### src/rtl/byte_packer_pkg.sv
// rtl/byte_packer_pkg.sv - shared packer_pkg: FILL/FULL encodings, slot geometry, slot-insert helper
package packer_pkg;

  // Width of one byte slot and the number of slots in an output word
  localparam int SLOT_W = 8;
  localparam int SLOTS  = 4;
  localparam int WORD_W = SLOT_W * SLOTS;
  localparam int IDX_W  = 2;

  // Index of the slot whose write completes a word
  localparam logic [IDX_W-1:0] LAST_IDX = 2'd3;

  // FILL: 0..3 bytes held, no word offered. FULL: a word is offered and held.
  typedef enum logic {
    FILL = 1'b0,
    FULL = 1'b1
  } packer_state_e;

  // Returns word with byte b written into slot idx. Slot 0 is the first byte
  // of a word: it lands in the top byte lane when lsb_first is 0 and in the
  // bottom lane when lsb_first is 1. For a 2-bit index, 3-idx equals ~idx.
  function automatic logic [WORD_W-1:0] put_slot(
    input logic [WORD_W-1:0] word,
    input logic [IDX_W-1:0]  idx,
    input logic [SLOT_W-1:0] b,
    input bit                lsb_first
  );
    logic [WORD_W-1:0] r;
    logic [IDX_W-1:0]  lane;
    r    = word;
    lane = lsb_first ? idx : ~idx;
    case (lane)
      2'd0:    r[0*SLOT_W +: SLOT_W] = b;
      2'd1:    r[1*SLOT_W +: SLOT_W] = b;
      2'd2:    r[2*SLOT_W +: SLOT_W] = b;
      default: r[3*SLOT_W +: SLOT_W] = b;
    endcase
    return r;
  endfunction

endpackage

### src/rtl/byte_packer_if.sv
// rtl/byte_packer_if.sv - byte-in / word-out handshake bundle; flush and out_bytes exist under BYTE_PACKER_FLUSH_EN
interface byte_packer_if;
  import packer_pkg::*;

  logic [SLOT_W-1:0] in_byte;
  logic              in_valid;
  logic              in_ready;
  logic [WORD_W-1:0] out_word;
  logic              out_valid;
  logic              out_ready;
`ifdef BYTE_PACKER_FLUSH_EN
  logic              flush;
  logic [2:0]        out_bytes;
`endif

  // Producer/consumer side: supplies bytes, takes words
  modport master (
    output in_byte, in_valid, out_ready,
`ifdef BYTE_PACKER_FLUSH_EN
    output flush,
    input  out_bytes,
`endif
    input  in_ready, out_word, out_valid
  );

  // Packer side
  modport slave (
    input  in_byte, in_valid, out_ready,
`ifdef BYTE_PACKER_FLUSH_EN
    input  flush,
    output out_bytes,
`endif
    output in_ready, out_word, out_valid
  );

endinterface

### src/rtl/byte_packer.sv
// rtl/byte_packer.sv - packs four bytes into a 32-bit word with valid/ready on both sides; BYTE_PACKER_FLUSH_EN adds partial-word flush
module byte_packer
  import packer_pkg::*;
#(
  parameter bit LSB_FIRST = 1'b0
) (
  input  logic          clk,
  input  logic          reset,
  byte_packer_if.slave  bus
);

  packer_state_e     state_q, state_d;
  logic [IDX_W-1:0]  idx_q, idx_d;
  logic [WORD_W-1:0] word_q, word_d;
  logic              in_xfer;
`ifdef BYTE_PACKER_FLUSH_EN
  logic [2:0]        bytes_q, bytes_d;
`endif

  // A held word blocks input unless the consumer takes it this same cycle,
  // which lets a new word start with no bubble.
  assign bus.in_ready  = (state_q != FULL) || bus.out_ready;
  assign bus.out_valid = (state_q == FULL);
  assign bus.out_word  = word_q;
  assign in_xfer       = bus.in_valid && bus.in_ready;
`ifdef BYTE_PACKER_FLUSH_EN
  assign bus.out_bytes = bytes_q;
`endif

  // State, slot index, word and byte-count registers
  always_ff @(posedge clk) begin
    if (reset) begin
      state_q <= FILL;
      idx_q   <= '0;
      word_q  <= '0;
`ifdef BYTE_PACKER_FLUSH_EN
      bytes_q <= '0;
`endif
    end else begin
      state_q <= state_d;
      idx_q   <= idx_d;
      word_q  <= word_d;
`ifdef BYTE_PACKER_FLUSH_EN
      bytes_q <= bytes_d;
`endif
    end
  end

  // Next-state: fill slots in order, offer the word when slot 3 (or a flush)
  // closes it, and clear all slots when the word is taken.
  always_comb begin
    state_d = state_q;
    idx_d   = idx_q;
    word_d  = word_q;
`ifdef BYTE_PACKER_FLUSH_EN
    bytes_d = bytes_q;
`endif
    case (state_q)
      FILL: begin
        if (in_xfer) begin
          word_d = put_slot(word_q, idx_q, bus.in_byte, LSB_FIRST);
          idx_d  = idx_q + 2'd1;
          if (idx_q == LAST_IDX) begin
            state_d = FULL;
`ifdef BYTE_PACKER_FLUSH_EN
            bytes_d = 3'd4;
`endif
          end
        end
`ifdef BYTE_PACKER_FLUSH_EN
        // A flush closes a non-empty partial word; untouched slots are
        // already zero because slots are cleared on every delivery.
        if (bus.flush && (state_d == FILL) && ((idx_q != '0) || in_xfer)) begin
          state_d = FULL;
          idx_d   = '0;
          bytes_d = {1'b0, idx_q} + {2'b00, in_xfer};
        end
`endif
      end
      FULL: begin
        if (bus.out_ready) begin
          state_d = FILL;
          idx_d   = '0;
          word_d  = '0;
`ifdef BYTE_PACKER_FLUSH_EN
          bytes_d = '0;
`endif
          if (in_xfer) begin
            word_d = put_slot('0, '0, bus.in_byte, LSB_FIRST);
            idx_d  = 2'd1;
          end
        end
      end
      default: begin
        state_d = FILL;
        idx_d   = '0;
        word_d  = '0;
      end
    endcase
  end

endmodule
### src/flat_wrapper.sv
// flat-port wrapper written by rule: the top's interface ports become plain ports
module byte_packer_flat import packer_pkg::*;
#(
  parameter bit LSB_FIRST = 1'b0
)
  (clk, reset, bus_in_byte, bus_in_valid, bus_out_ready, bus_in_ready, bus_out_word, bus_out_valid);
  byte_packer_if bus_i ();
  input  logic clk;
  input  logic reset;
  input wire logic [$bits(bus_i.in_byte)-1:0] bus_in_byte;
  input wire logic [$bits(bus_i.in_valid)-1:0] bus_in_valid;
  input wire logic [$bits(bus_i.out_ready)-1:0] bus_out_ready;
  output wire logic [$bits(bus_i.in_ready)-1:0] bus_in_ready;
  output wire logic [$bits(bus_i.out_word)-1:0] bus_out_word;
  output wire logic [$bits(bus_i.out_valid)-1:0] bus_out_valid;
  assign bus_i.in_byte = bus_in_byte;
  assign bus_i.in_valid = bus_in_valid;
  assign bus_i.out_ready = bus_out_ready;
  assign bus_in_ready = bus_i.in_ready;
  assign bus_out_word = bus_i.out_word;
  assign bus_out_valid = bus_i.out_valid;
  byte_packer #(.LSB_FIRST(LSB_FIRST)) u_core (.clk(clk), .reset(reset), .bus(bus_i));
endmodule
### config.mk
export PLATFORM = asap7
export DESIGN_NAME = byte_packer_flat
export DESIGN_NICKNAME = d
export VERILOG_FILES = /design/src/rtl/byte_packer_pkg.sv /design/src/rtl/byte_packer_if.sv /design/src/rtl/byte_packer.sv /design/src/flat_wrapper.sv
export SDC_FILE = /design/constraint.sdc
export NUM_CORES = 1
export LEC_CHECK = 0
export BUFFER_PORTS_ARGS = -buffer_cell BUFx4_ASAP7_75t_R
export CAP_MARGIN = 10
export CELL_PAD_IN_SITES_DETAIL_PLACEMENT = 1
export CELL_PAD_IN_SITES_GLOBAL_PLACEMENT = 2
export CORE_MARGIN = 1
export CORE_UTILIZATION = 35
export CORNER = BC
export CTS_CLUSTER_DIAMETER = 50
export CTS_CLUSTER_SIZE = 24
export DETAILED_ROUTE_END_ITERATION = 16
export PLACE_DENSITY_LB_ADDON = 0.2
export REMOVE_ABC_BUFFERS = 1
export SYNTH_ARGS = -nofsm -noshare
export SYNTH_HDL_FRONTEND = slang
export SYNTH_SLANG_ARGS = --single-unit
### constraint.sdc
# times in ps, capacitances in fF
create_clock -name clk -period 330 [get_ports clk]
set_clock_uncertainty 15 [all_clocks]
set_input_delay 66 -clock clk [delete_from_list [all_inputs] [get_ports clk]]
set_output_delay 66 -clock clk [all_outputs]
set_load 0.5 [all_outputs]
Word level (Yosys, flattened, before mapping)
Index checks and enable logic that the tools add are counted.

Bits of input ports: 12. Output and inout bits: 34. Register bits after elaboration: 35. Word-level logic and storage cells: 43.

$add $sub $neg: 1. Bitwise gates (word level): 2. Mux-type cells: 16. Equal/unequal tests: 9. Reduce and logical (&&, ||, !) cells: 9.

Operators by type and width (count): $mux W32 (3); $pmux W32 S2 (1); $mux W8 (4); $reduce_and A3 Y1 (4); $ne A2 B2 Y1 const B (5); $eq A2 B2 Y1 const B (2); $mux W1 (4); $mux W2 (2); $pmux W2 S2 (1); $reduce_or A3 Y1 (1); $add A2 B1 Y2 const B (1); $eq A2 B1 Y1 const B (1); $logic_not A2 Y1 (1); $ne A2 B1 Y1 const B (1); $not A2 Y2 (1); $pmux W1 S2 (1); $reduce_and A2 Y1 (1); $logic_and A1 B1 Y1 (1); $logic_or A1 B1 Y1 (1); $not A1 Y1 (1).

Longest topological paths before layout
Gate-level depths: netlist of run 1.

Depth in word-level cells: 6. Gate-level depth with buffers: 6.

Least setup slack after synthesis of run 1
OpenSTA, ideal clock, no wires.

Path kind: input to register. From: input reset. To: register u_core.word_q[24] (netlist: u_core.bus.out_word[24]). Buffers on the path: 1. Slack: 145.7 ps. Arrival: 154.0 ps. Stages on the path: 5. Path through: BUFx3 > INVx1 > OA21x2 > OA21x2 > AO22x1.

RTL lines: start: declaration (RTL line flat_wrapper.sv:9) `input logic reset;`; end signal: assignment (RTL line byte_packer.sv:42) `word_q <= word_d;`; end: declaration (RTL line byte_packer.sv:14) `logic [WORD_W-1:0] word_q, word_d;`.

Final worst setup path of run 1
From: register u_core.state_q (netlist: u_core.bus.out_valid). To: output bus_in_ready.

Cells in the longest elaborated chain, start to end: 2.

RTL lines: start: declaration (RTL line byte_packer.sv:12) `packer_state_e state_q, state_d;`; start signal: assignment (RTL line byte_packer.sv:40) `state_q <= state_d;`; $not A1 Y1 (RTL line byte_packer.sv:22) `assign bus.in_ready = (state_q != FULL) || bus.out_ready;`; $logic_or A1 B1 Y1 (RTL line byte_packer.sv:22); end: declaration (RTL line flat_wrapper.sv:13) `output wire logic [$bits(bus_i.in_ready)-1:0] bus_in_ready;`.

Every way passes these cells.

==> results.py, run 1 <==
metrics = {
    "floorplan": {
        "fp.dieArea_um2": 101,
        "die_w_um": 10.1,
        "row_count": 29,
        "start_util_pct": 36.3,
        "die_h_um": 10.1,
        "pin_count": 46,
        "core_um2": 62.6,
    },
    "logic_synthesis": {
        "syn-cell-area_um2": 22.7,
        "synth_ff_type": "DFFHQNx1",
        "ys_seq_area_share_pct": 44.9,
        "syn_area_per_cell_um2": 0.125,
        "ys_warn_count": 1,
        "async_reset_ff_share_pct": 0,
        "synth_seq_cells": 35,
        "synth_cells": 182,
        "synth_cell_types": 21,
    },
    "worst_setup_path": {
        "crit_path_end_kind": "output port",
        "startpoint_type": "flip-flop",
        "regToRegSetupSlack_ps": 153,
        "rr_worst_depth": 4,
        "reg2reg_from": "u_core.bus.out_valid$_SDFF_PP0_",
        "path_max_fanout": 8,
        "worstSetupPathType": "flip-flop to output port",
        "required_ps": 249,
        "r2r_end": "u_core.bus.out_word[6]$_SDFFE_PP0P_",
        "cp.arrival_ps": 150,
    },
    "worst_hold_path": {
        "min-delay-start": "u_core.bus.out_word[20]$_SDFFE_PP0P_",
        "min_path_cells": 2,
        "hp-class": "flip-flop to flip-flop",
        "hold_end": "u_core.bus.out_word[20]$_SDFFE_PP0P_",
    },
    "drt": {
        "drc": 0,
        "viasPerCell": 5.65,
        "ant_nets": 0,
        "drt_wl_total_um": 472,
        "vias": 1589,
        "dr.pass1.iters": 2,
        "routedWlPerCell_um": 1.68,
        "dr.first_iter.drc_count": 10,
    },
    "cells_and_area": {
        "area_delta_synth_final_pct": 24.6,
        "final_cell_mix": "BUFx4 (45), INVx1 (36), DFFHQNx1 (35), NAND2x1 (26)",
        "n_fill_cell": 429,
        "final_common_cell": "BUFx4",
        "layout-drive-gt1-share_pct": 30.9,
        "fin_area_um2": 28.3,
        "nets": 236,
        "antenna_cells": 0,
    },
    "placement": {
        "io_buffers": 45,
        "gp_congestion": 0.510,
        "dpl_cell_area_um2": 27.9,
        "dpl.hpwl_um": 376,
    },
    "clock_network": {
        "clk_pin_slew_ps": 22,
        "cts.htree.levels": 2,
        "cts_resized": 0,
        "cts_buffer_depth": 2,
        "cts_hold_buf": 0,
        "tritoncts": "built",
        "cts_root_buf": "BUFx2",
        "cts_setup_buffers": 0,
        "clk_latency_ps": 36,
        "clkSinkCount": 35,
        "cts_buffers": 5,
    },
    "power": {
        "p_per_area_nw_per_um2": 10100,
        "ir_worst_vdd_v": 0.00186,
        "p_leak_nw": 18.0,
    },
    "global_route": {
        "grt_pass1_vias": 1605,
        "grt_usage_pct": 6.05,
        "grt_overflow": 0,
        "grt_pass1_wl_um": 759,
        "grt_start_max_net_pins": 19,
    },
    "timing": {
        "setup_viol": 0,
        "maxSlewHeadroom_pct": 79.8,
        "drv_slew": 0,
        "max_clock_freq_ghz": 4.33,
        "timing.hold.ws_ps": 28.9,
        "period_share_pct": 70.0,
        "period_needed_ps": 231,
        "finalHoldViolations": 0,
        "setup_tns_ps": 0,
        "rsz0062_at_grt": "false",
        "worst_slew_pin_slew_ps": 64.6,
    },
    "outcome": {
        "outcome": "completed",
    },
    "flow_run": {
        "cap_violations": 0,
    },
}
-- per-stage QoR --
| step | instances | power [mW] | utilization (%) | worst slack, ps |
|---|---|---|---|---|
| finish | 281 | 0.287 | 45.2 | 98.9 |
| floorplan | 172 | 0.200 | - | 146 |
| global placement | 275 | 0.220 | 44.5 | 97.0 |
| detailed placement | 275 | 0.221 | 44.5 | 90.6 |
| global route | 281 | 0.296 | 45.2 | 93.0 |
| CTS | 281 | 0.289 | 45.2 | 97.8 |
-- registers in the layout (all words and copies together) (netlist names) --
| name | count |
|---|---|
| u_core.bus.out_valid | 1 |
| u_core.idx_q | 2 |
| u_core.bus.out_word | 32 |
-- power by group --
group / switching, mW / internal (mW) / total (mW)
Sequential: 0.00383 / 0.168 / 0.172
Combinational: 0.0200 / 0.0224 / 0.0424
Clock: 0.0482 / 0.0244 / 0.0727
Total: 0.0721 / 0.215 / 0.287
-- worst max-delay path by stage --
stage | from | to | slack [ps] | cells past startpoint
after global placement | reset | u_core.bus.out_word[28]$_SDFFE_PP0P_ | 97 | 5
after CTS | u_core.bus.out_valid$_SDFF_PP0_ | bus_in_ready | 98 | 2
final | u_core.bus.out_valid$_SDFF_PP0_ | bus_in_ready | 99 | 2
after global routing | u_core.bus.out_valid$_SDFF_PP0_ | bus_in_ready | 93 | 2
after floorplan | reset | u_core.bus.out_word[24]$_SDFFE_PP0P_ | 146 | 4
after detailed placement | reset | u_core.bus.out_word[29]$_SDFFE_PP0P_ | 91 | 5
-- area by class of cell --
type                       instances  area, um2  share of cell area (%)
clock buffer                       6      0.437                    1.55
timing repair buffer              45       4.59                    16.2
tap                               58       1.69                    5.98
multi-input combinational        100       9.71                    34.3
sequential                        35       10.2                    36.1
inverter                          37       1.66                    5.87
-- worst max-delay path, cell delays in order, from the launching register on --
cell,delay [ps]
DFFHQNx1,63
OR2x2,30
BUFx4,20
-- metal layers --
| layer | GRT usage (%) | up-vias | part of all wire, % | wire length [um] |
|---|---|---|---|---|
| M4 | 2.64 | 31 | 7.8 | 37 |
| M3 | 12.0 | 78 | 48 | 228 |
| M7 | 0 | - | 0 | 0 |
| M6 | 0 | 0 | 0 | 0 |
| M1 | - | 662 | - | - |
| M5 | 2.41 | 0 | 5.1 | 24 |
| M2 | 12.5 | 818 | 39 | 182 |
-- logic make-up (layout without fill, tap and decap cells) --
group,count (synthesis),count (layout),share of synthesized area [%]
AO/OA/AOI/OAI,32,32,15.5
buffers and inverters,47,88,12.3
flip-flops,35,35,44.9
AND/OR/NAND/NOR,68,68,27.3
-- synthesized netlist by cell type, drive strengths merged (3+ instances only) --
| library cell | instances | area share (%) |
|---|---|---|
| AND2 | 9 | 3.7 |
| AND3 | 9 | 3.5 |
| AND4 | 3 | 1.5 |
| AO21 | 10 | 3.9 |
| AO22 | 8 | 4.6 |
| AOI21 | 10 | 5.1 |
| BUF | 10 | 5.0 |
| DFFHQN | 35 | 45 |
| INV | 37 | 7.3 |
| NAND2 | 26 | 10 |
| OA21 | 3 | 1.3 |
| OR3 | 10 | 3.9 |
| OR4 | 8 | 3.6 |
Power figures use the tool's default switching activity.
==> inputs of run 2 (changes only) <==
ABC_AREA = 1   (was default)
CORE_UTILIZATION = 31   (was 35)
clock period = 197 ps   (was 330 ps; I/O delays follow)
==> run 2 against run 1 <==
Effect of this change: global-route usage shrank 0.57 points; critical path depth increased by 1; die area is 26% higher; worst hold slack worse by 24 ps; combinational power increased to 2.7 times the previous value; critical path type unchanged.
==> results.py, run 2 <==
metrics = {
    "cells_and_area": {
        "final_cell_mix": "NAND2x1 (47), BUFx4 (45), INVx1 (44), AOI21x1 (39), DFFHQNx1 (34)",
        "nets": 285,
        "post-route-util_pct": 40.4,
        "layout-drive-gt1-share_pct": 25.2,
        "final_common_cell": "NAND2x1",
        "area_delta_synth_final_pct": 27.9,
        "antenna_cells": 0,
        "largest_reg_flops": 32,
    },
    "worst_setup_path": {
        "crit_path_start": "u_core.bus.out_valid$_SDFF_PP0_",
        "timing.critical_path.buf_inv": 2,
        "crit_path_end_kind": "output port",
        "startpoint_type": "flip-flop",
        "regToRegSetupSlack_ps": 18,
        "worstPathCellList": "INVx4 -> NAND2x2 -> BUFx4",
        "worstSetupPathType": "flip-flop to output port",
        "r2r_end": "u_core.bus.out_word[19]$_SDFFE_PP0P_",
        "rr_worst_depth": 5,
        "cp_top_family": "flip-flops",
        "required_ps": 143,
        "cp.arrival_ps": 131,
        "cp_slowest_cell": "DFFHQNx2",
        "path_max_fanout": 4,
        "critPathMaxStageDelay_ps": 49,
        "reg2reg_from": "u_core.idx_q[1]$_SDFFE_PP0P_",
    },
    "timing": {
        "rsz0062_at_grt": "false",
        "setup_tns_ps": 0,
        "worst_slew_pin_slew_ps": 67.2,
        "max_clock_freq_ghz": 5.40,
        "drv_slew": 0,
        "period_needed_ps": 185,
        "fin_ws_ps": 11.7,
        "maxSlewHeadroom_pct": 79.0,
        "period_share_pct": 94.1,
        "setup_viol": 0,
        "finalHoldViolations": 0,
    },
    "drt": {
        "ant_nets": 0,
        "dr.pass1.iters": 2,
        "dr.first_iter.drc_count": 25,
        "drt_wl_total_um": 537,
        "vias": 1826,
        "routedWlPerCell_um": 1.57,
        "viasPerCell": 5.34,
        "drc": 0,
    },
    "placement": {
        "gp_congestion": 0.515,
        "post-place-ws_ps": 12.5,
        "io_buffers": 45,
        "dpl.hpwl_um": 416,
    },
    "clock_network": {
        "cts_hold_buf": 0,
        "clk_pin_slew_ps": 25,
        "cts.htree.levels": 2,
        "cts_buffer_depth": 2,
        "clk_latency_ps": 39,
        "cts_root_buf": "BUFx2",
        "cts_buffers": 5,
        "tritoncts": "built",
        "clkSinkCount": 35,
    },
    "logic_synthesis": {
        "yosysTopAreaCellShare_pct": 38.1,
        "synth_cell_types": 18,
        "synth_ff_type": "DFFHQNx1",
        "synth_top_cell_by_area": "DFFHQNx1",
        "synth_cells": 222,
        "syn-cell-area_um2": 26.8,
        "synth_seq_cells": 35,
        "async_reset_ff_share_pct": 0,
        "syn_area_per_cell_um2": 0.121,
        "ys_seq_area_share_pct": 38.1,
        "netlist_top_cells_area": "DFFHQNx1 (38%), AOI21x1 (17%), NAND2x1 (16%)",
        "ys_top_cells_by_count": "NAND2x1 (48), INVx1 (44), AOI21x1 (39)",
        "synthMostInstantiatedCell": "NAND2x1",
        "ys_warn_count": 1,
    },
    "power": {
        "p_per_area_nw_per_um2": 18300,
        "p_leak_nw": 21.7,
        "ir_worst_vdd_v": 0.00500,
        "finalPower_mw": 0.628,
    },
    "worst_hold_path": {
        "min-delay-start": "bus_in_valid",
        "hp-class": "input pin to flip-flop",
        "hold_end": "u_core.idx_q[0]$_SDFFE_PP0P_",
        "min_path_cells": 3,
    },
    "floorplan": {
        "row_count": 34,
        "die_h_um": 11.3,
        "start_util_pct": 31.6,
        "pin_count": 46,
        "die_w_um": 11.3,
        "core_um2": 84.8,
        "fp.dieArea_um2": 128,
    },
    "global_route": {
        "grt_start_max_net_pins": 26,
        "grt_overflow": 0,
        "grt_usage_pct": 5.48,
        "grt_pass1_vias": 1917,
        "grt_pass1_wl_um": 868,
    },
    "flow_run": {
        "cap_violations": 0,
    },
    "outcome": {
        "outcome": "completed",
    },
}
[run 2: cell count changes after synthesis, moves of 8 or more]
cell / delta
AO22x1: -8
AND2x2: -8
OR4x1: -8
NOR2x1: +13
NAND2x1: +22
AO21x1: -9
AOI21x1: +29
NAND3x1: +8
AND3x1: -9
INVx1: +8
[run 2: cells by family (layout without fill, tap and decap cells)]
| kind of cell | count (synthesis) | in the layout | share of synthesized area, % |
|---|---|---|---|
| compound gates | 42 | 42 | 18.3 |
| buf+inv | 55 | 107 | 11.1 |
| flops | 35 | 35 | 38.1 |
| simple gates | 90 | 90 | 32.5 |
[run 2: worst max path at each step]
stage | cells past startpoint | slack [ps] | to
finish | 3 | 12 | bus_in_ready
global route | 3 | 6 | bus_in_ready
detailed placement | 6 | 12 | u_core.bus.out_word[20]$_SDFFE_PP0P_
floorplan | 4 | 17 | u_core.bus.out_word[0]$_SDFFE_PP0P_
CTS | 3 | 4 | bus_in_ready
global placement | 6 | 14 | u_core.bus.out_word[20]$_SDFFE_PP0P_
[run 2: worst reg2reg max path: cells and delay by family (launching register included)]
family	cells	stage delay [ps]
AND/OR/NAND/NOR	2	26
flip-flops	1	61
AO/OA/AOI/OAI	2	43
buffers and inverters	1	21
[run 2: where the power goes]
part	leakage (nW)	internal, mW	switching, mW	total [mW]
sequential	5.78	0.282	0.00640	0.289
combinational	15.1	0.0473	0.0671	0.114
clock	0.848	0.126	0.0995	0.225
total	21.7	0.455	0.173	0.628
[run 2: timing repair]
item / CTS / global route
setup buffers: 1 / 0
resized for setup: 1 / 1
endpoints found under the setup margin: 1 / 1
[run 2: cell type report]
| cell class | count | area (um2) |
|---|---|---|
| Tap cell | 68 | 1.98 |
| Multi-Input combinational cell | 132 | 13.6 |
| Inverter | 46 | 2.07 |
| Fill cell | 563 | 50.5 |
| Timing Repair Buffer | 53 | 5.29 |
| Sequential cell | 35 | 10.2 |
| Clock buffer | 8 | 1.04 |
[run 2: per-layer routing]
layer  vias up  wire, um  GRT usage [%]  share of wire [%]
M4          25        40           2.39                7.4
M1         779         -              -                  -
M6           0         0              0                  0
M3          65       246           10.6                 46
M7           -         0              0                  0
M5           0        23           2.14                4.3
M2         957       226           11.7                 42
[run 2: metrics by stage]
step	instances	hold WS [ps]	cell area (um2)
final	342	5.34	34.2
after global routing	342	2.78	34.2
after CTS	342	4.31	34.2
after detailed placement	333	32.9	33.1
after global placement	333	32.7	33.1
after floorplan	213	19.1	25.9
==> inputs of run 3 (changes only) <==
CORE_MARGIN = 2   (was 1)
==> run 3 against run 2 <==
Effect of this change: clock power shrank 6%; routed wire length grew 7.4%; worst setup slack lost 7.1 ps; non-clock buffer count shrank 2; worst hold slack lost 1.4 ps.
==> results.py, run 3 (same netlist as run 2, synthesis figures left out) <==
metrics = {
    "timing": {
        "period_needed_ps": 192,
        "fin_ws_ps": 4.58,
        "worst_slew_pin_slew_ps": 68.3,
        "finalHoldViolations": 0,
        "setup_tns_ps": 0,
        "rsz0062_at_grt": "false",
        "max_clock_freq_ghz": 5.20,
        "drv_slew": 0,
        "period_share_pct": 97.7,
        "setup_viol": 0,
        "maxSlewHeadroom_pct": 78.7,
    },
    "cells_and_area": {
        "layout-drive-gt1-share_pct": 24.3,
        "final_common_cell": "NAND2x1",
        "n_fill_cell": 530,
        "nets": 283,
        "antenna_cells": 0,
        "seq_area_um2": 10.2,
        "area_delta_synth_final_pct": 26.7,
        "multi_input_area_um2": 13.6,
        "largest_reg_flops": 32,
        "final_cell_mix": "NAND2x1 (48), BUFx4 (45), INVx1 (44), AOI21x1 (39), DFFHQNx1 (34)",
    },
    "worst_setup_path": {
        "cp.arrival_ps": 138,
        "startpoint_type": "flip-flop",
        "path_max_fanout": 4,
        "critPathMaxStageDelay_ps": 50,
        "cp_slowest_cell": "DFFHQNx2",
        "worstSetupPathType": "flip-flop to output port",
        "required_ps": 143,
        "worstPathCellList": "INVx4 -> NAND2x1 -> BUFx4",
        "crit_path_end_kind": "output port",
    },
    "clock_network": {
        "cts_buffers": 5,
        "tritoncts": "built",
        "cts_root_buf": "BUFx2",
        "clk_pin_slew_ps": 28,
        "clkSinkCount": 35,
        "cts_hold_buf": 0,
        "clk_latency_ps": 39,
        "cts.htree.levels": 2,
        "cts_buffer_depth": 2,
    },
    "floorplan": {
        "start_util_pct": 32.5,
        "pin_count": 46,
        "die_h_um": 13.3,
        "row_count": 33,
        "core_um2": 82.3,
        "fp.dieArea_um2": 177,
        "die_w_um": 13.3,
    },
    "drt": {
        "m2_length_um": 240,
        "drt_wl_total_um": 577,
        "wl_m4_um": 31,
        "vias": 1783,
        "viasPerCell": 5.28,
        "m3_length_um": 283,
        "routedWlPerCell_um": 1.71,
        "dr.first_iter.drc_count": 24,
        "ant_nets": 0,
        "dr.pass1.iters": 3,
        "drc": 0,
    },
    "power": {
        "p_leak_nw": 21.3,
        "ir_worst_vdd_v": 0.00464,
        "p_per_area_nw_per_um2": 18100,
        "finalPower_mw": 0.614,
    },
    "placement": {
        "io_buffers": 45,
        "post-place-ws_ps": 11.5,
        "gp_congestion": 0.526,
        "dpl.hpwl_um": 455,
    },
    "flow_run": {
        "cap_violations": 0,
    },
    "worst_hold_path": {
        "hp-class": "input pin to flip-flop",
    },
    "global_route": {
        "grt_usage_pct": 4.13,
        "grt_pass1_vias": 1876,
        "grt_overflow": 0,
        "grt_pass1_wl_um": 941,
        "grt_start_max_net_pins": 19,
    },
    "outcome": {
        "outcome": "completed",
    },
}
run 3: cell count changes in the layout (fill, tap and decap cells not counted), sizes merged:
cell	change
INV	+2
BUF	-4
run 3: metrics by stage:
step | hold slack, ps | utilization (%) | instances | cell area (um2)
6_report | 3.90 | 41.2 | 338 | 33.9
5_1_grt | 2.79 | 41.2 | 338 | 33.9
4_1_cts | 3.08 | 41.2 | 338 | 33.9
3_5_place_dp | 32.9 | 40.0 | 329 | 32.9
3_3_place_gp | 32.9 | 40.0 | 329 | 32.9
2_1_floorplan | 19.1 | - | 213 | 25.9
run 3: routing by layer:
layer  GRT usage [%]  vias to the layer above  share of wire (%)
M1                 -                      775                  -
M2              8.64                      917                 42
M3              8.49                       61                 49
M4              1.62                       30                5.4
M5              1.29                        0                3.6
M6                 0                        0                  0
M7                 0                        -                  0
run 3: timing repair:
action / in CTS / in global routing
setup buffers: 1 / 0
setup endpoints to repair: 2 / 0
gates resized for setup: 1 / 0
run 3: area by class of cell:
| cell class | count | area share [%] |
|---|---|---|
| multi-input combinational | 132 | 40.1 |
| sequential | 35 | 30.1 |
| timing repair buffer | 51 | 15.3 |
| clock inverter | 2 | 0.430 |
| clock buffer | 6 | 2.36 |
| inverter | 46 | 6.10 |
| tap | 66 | 5.67 |
run 3: final timing paths:
check | start | endpoint | slack (ps) | cells past startpoint
max | u_core.bus.out_valid$_SDFF_PP0_ | bus_in_ready | 5 | 3
min | bus_in_valid | u_core.idx_q[0]$_SDFFE_PP0P_ | 4 | 3
max reg2reg | u_core.bus.out_valid$_SDFF_PP0_ | u_core.bus.out_word[1]$_SDFFE_PP0P_ | 13 | 5
min reg2reg | u_core.bus.out_word[22]$_SDFFE_PP0P_ | u_core.bus.out_word[22]$_SDFFE_PP0P_ | 34 | 3
run 3: worst max-delay path, delay by kind of cell, from the launching register on:
family | cells | cell delay, ps
DFF | 1 | 50
buffers and inverters | 2 | 31
and+or+nand+nor | 1 | 17
run 3: power by group:
group | internal [mW] | switching (mW)
clock | 0.108 | 0.103
combinational | 0.0468 | 0.0669
sequential | 0.282 | 0.00643
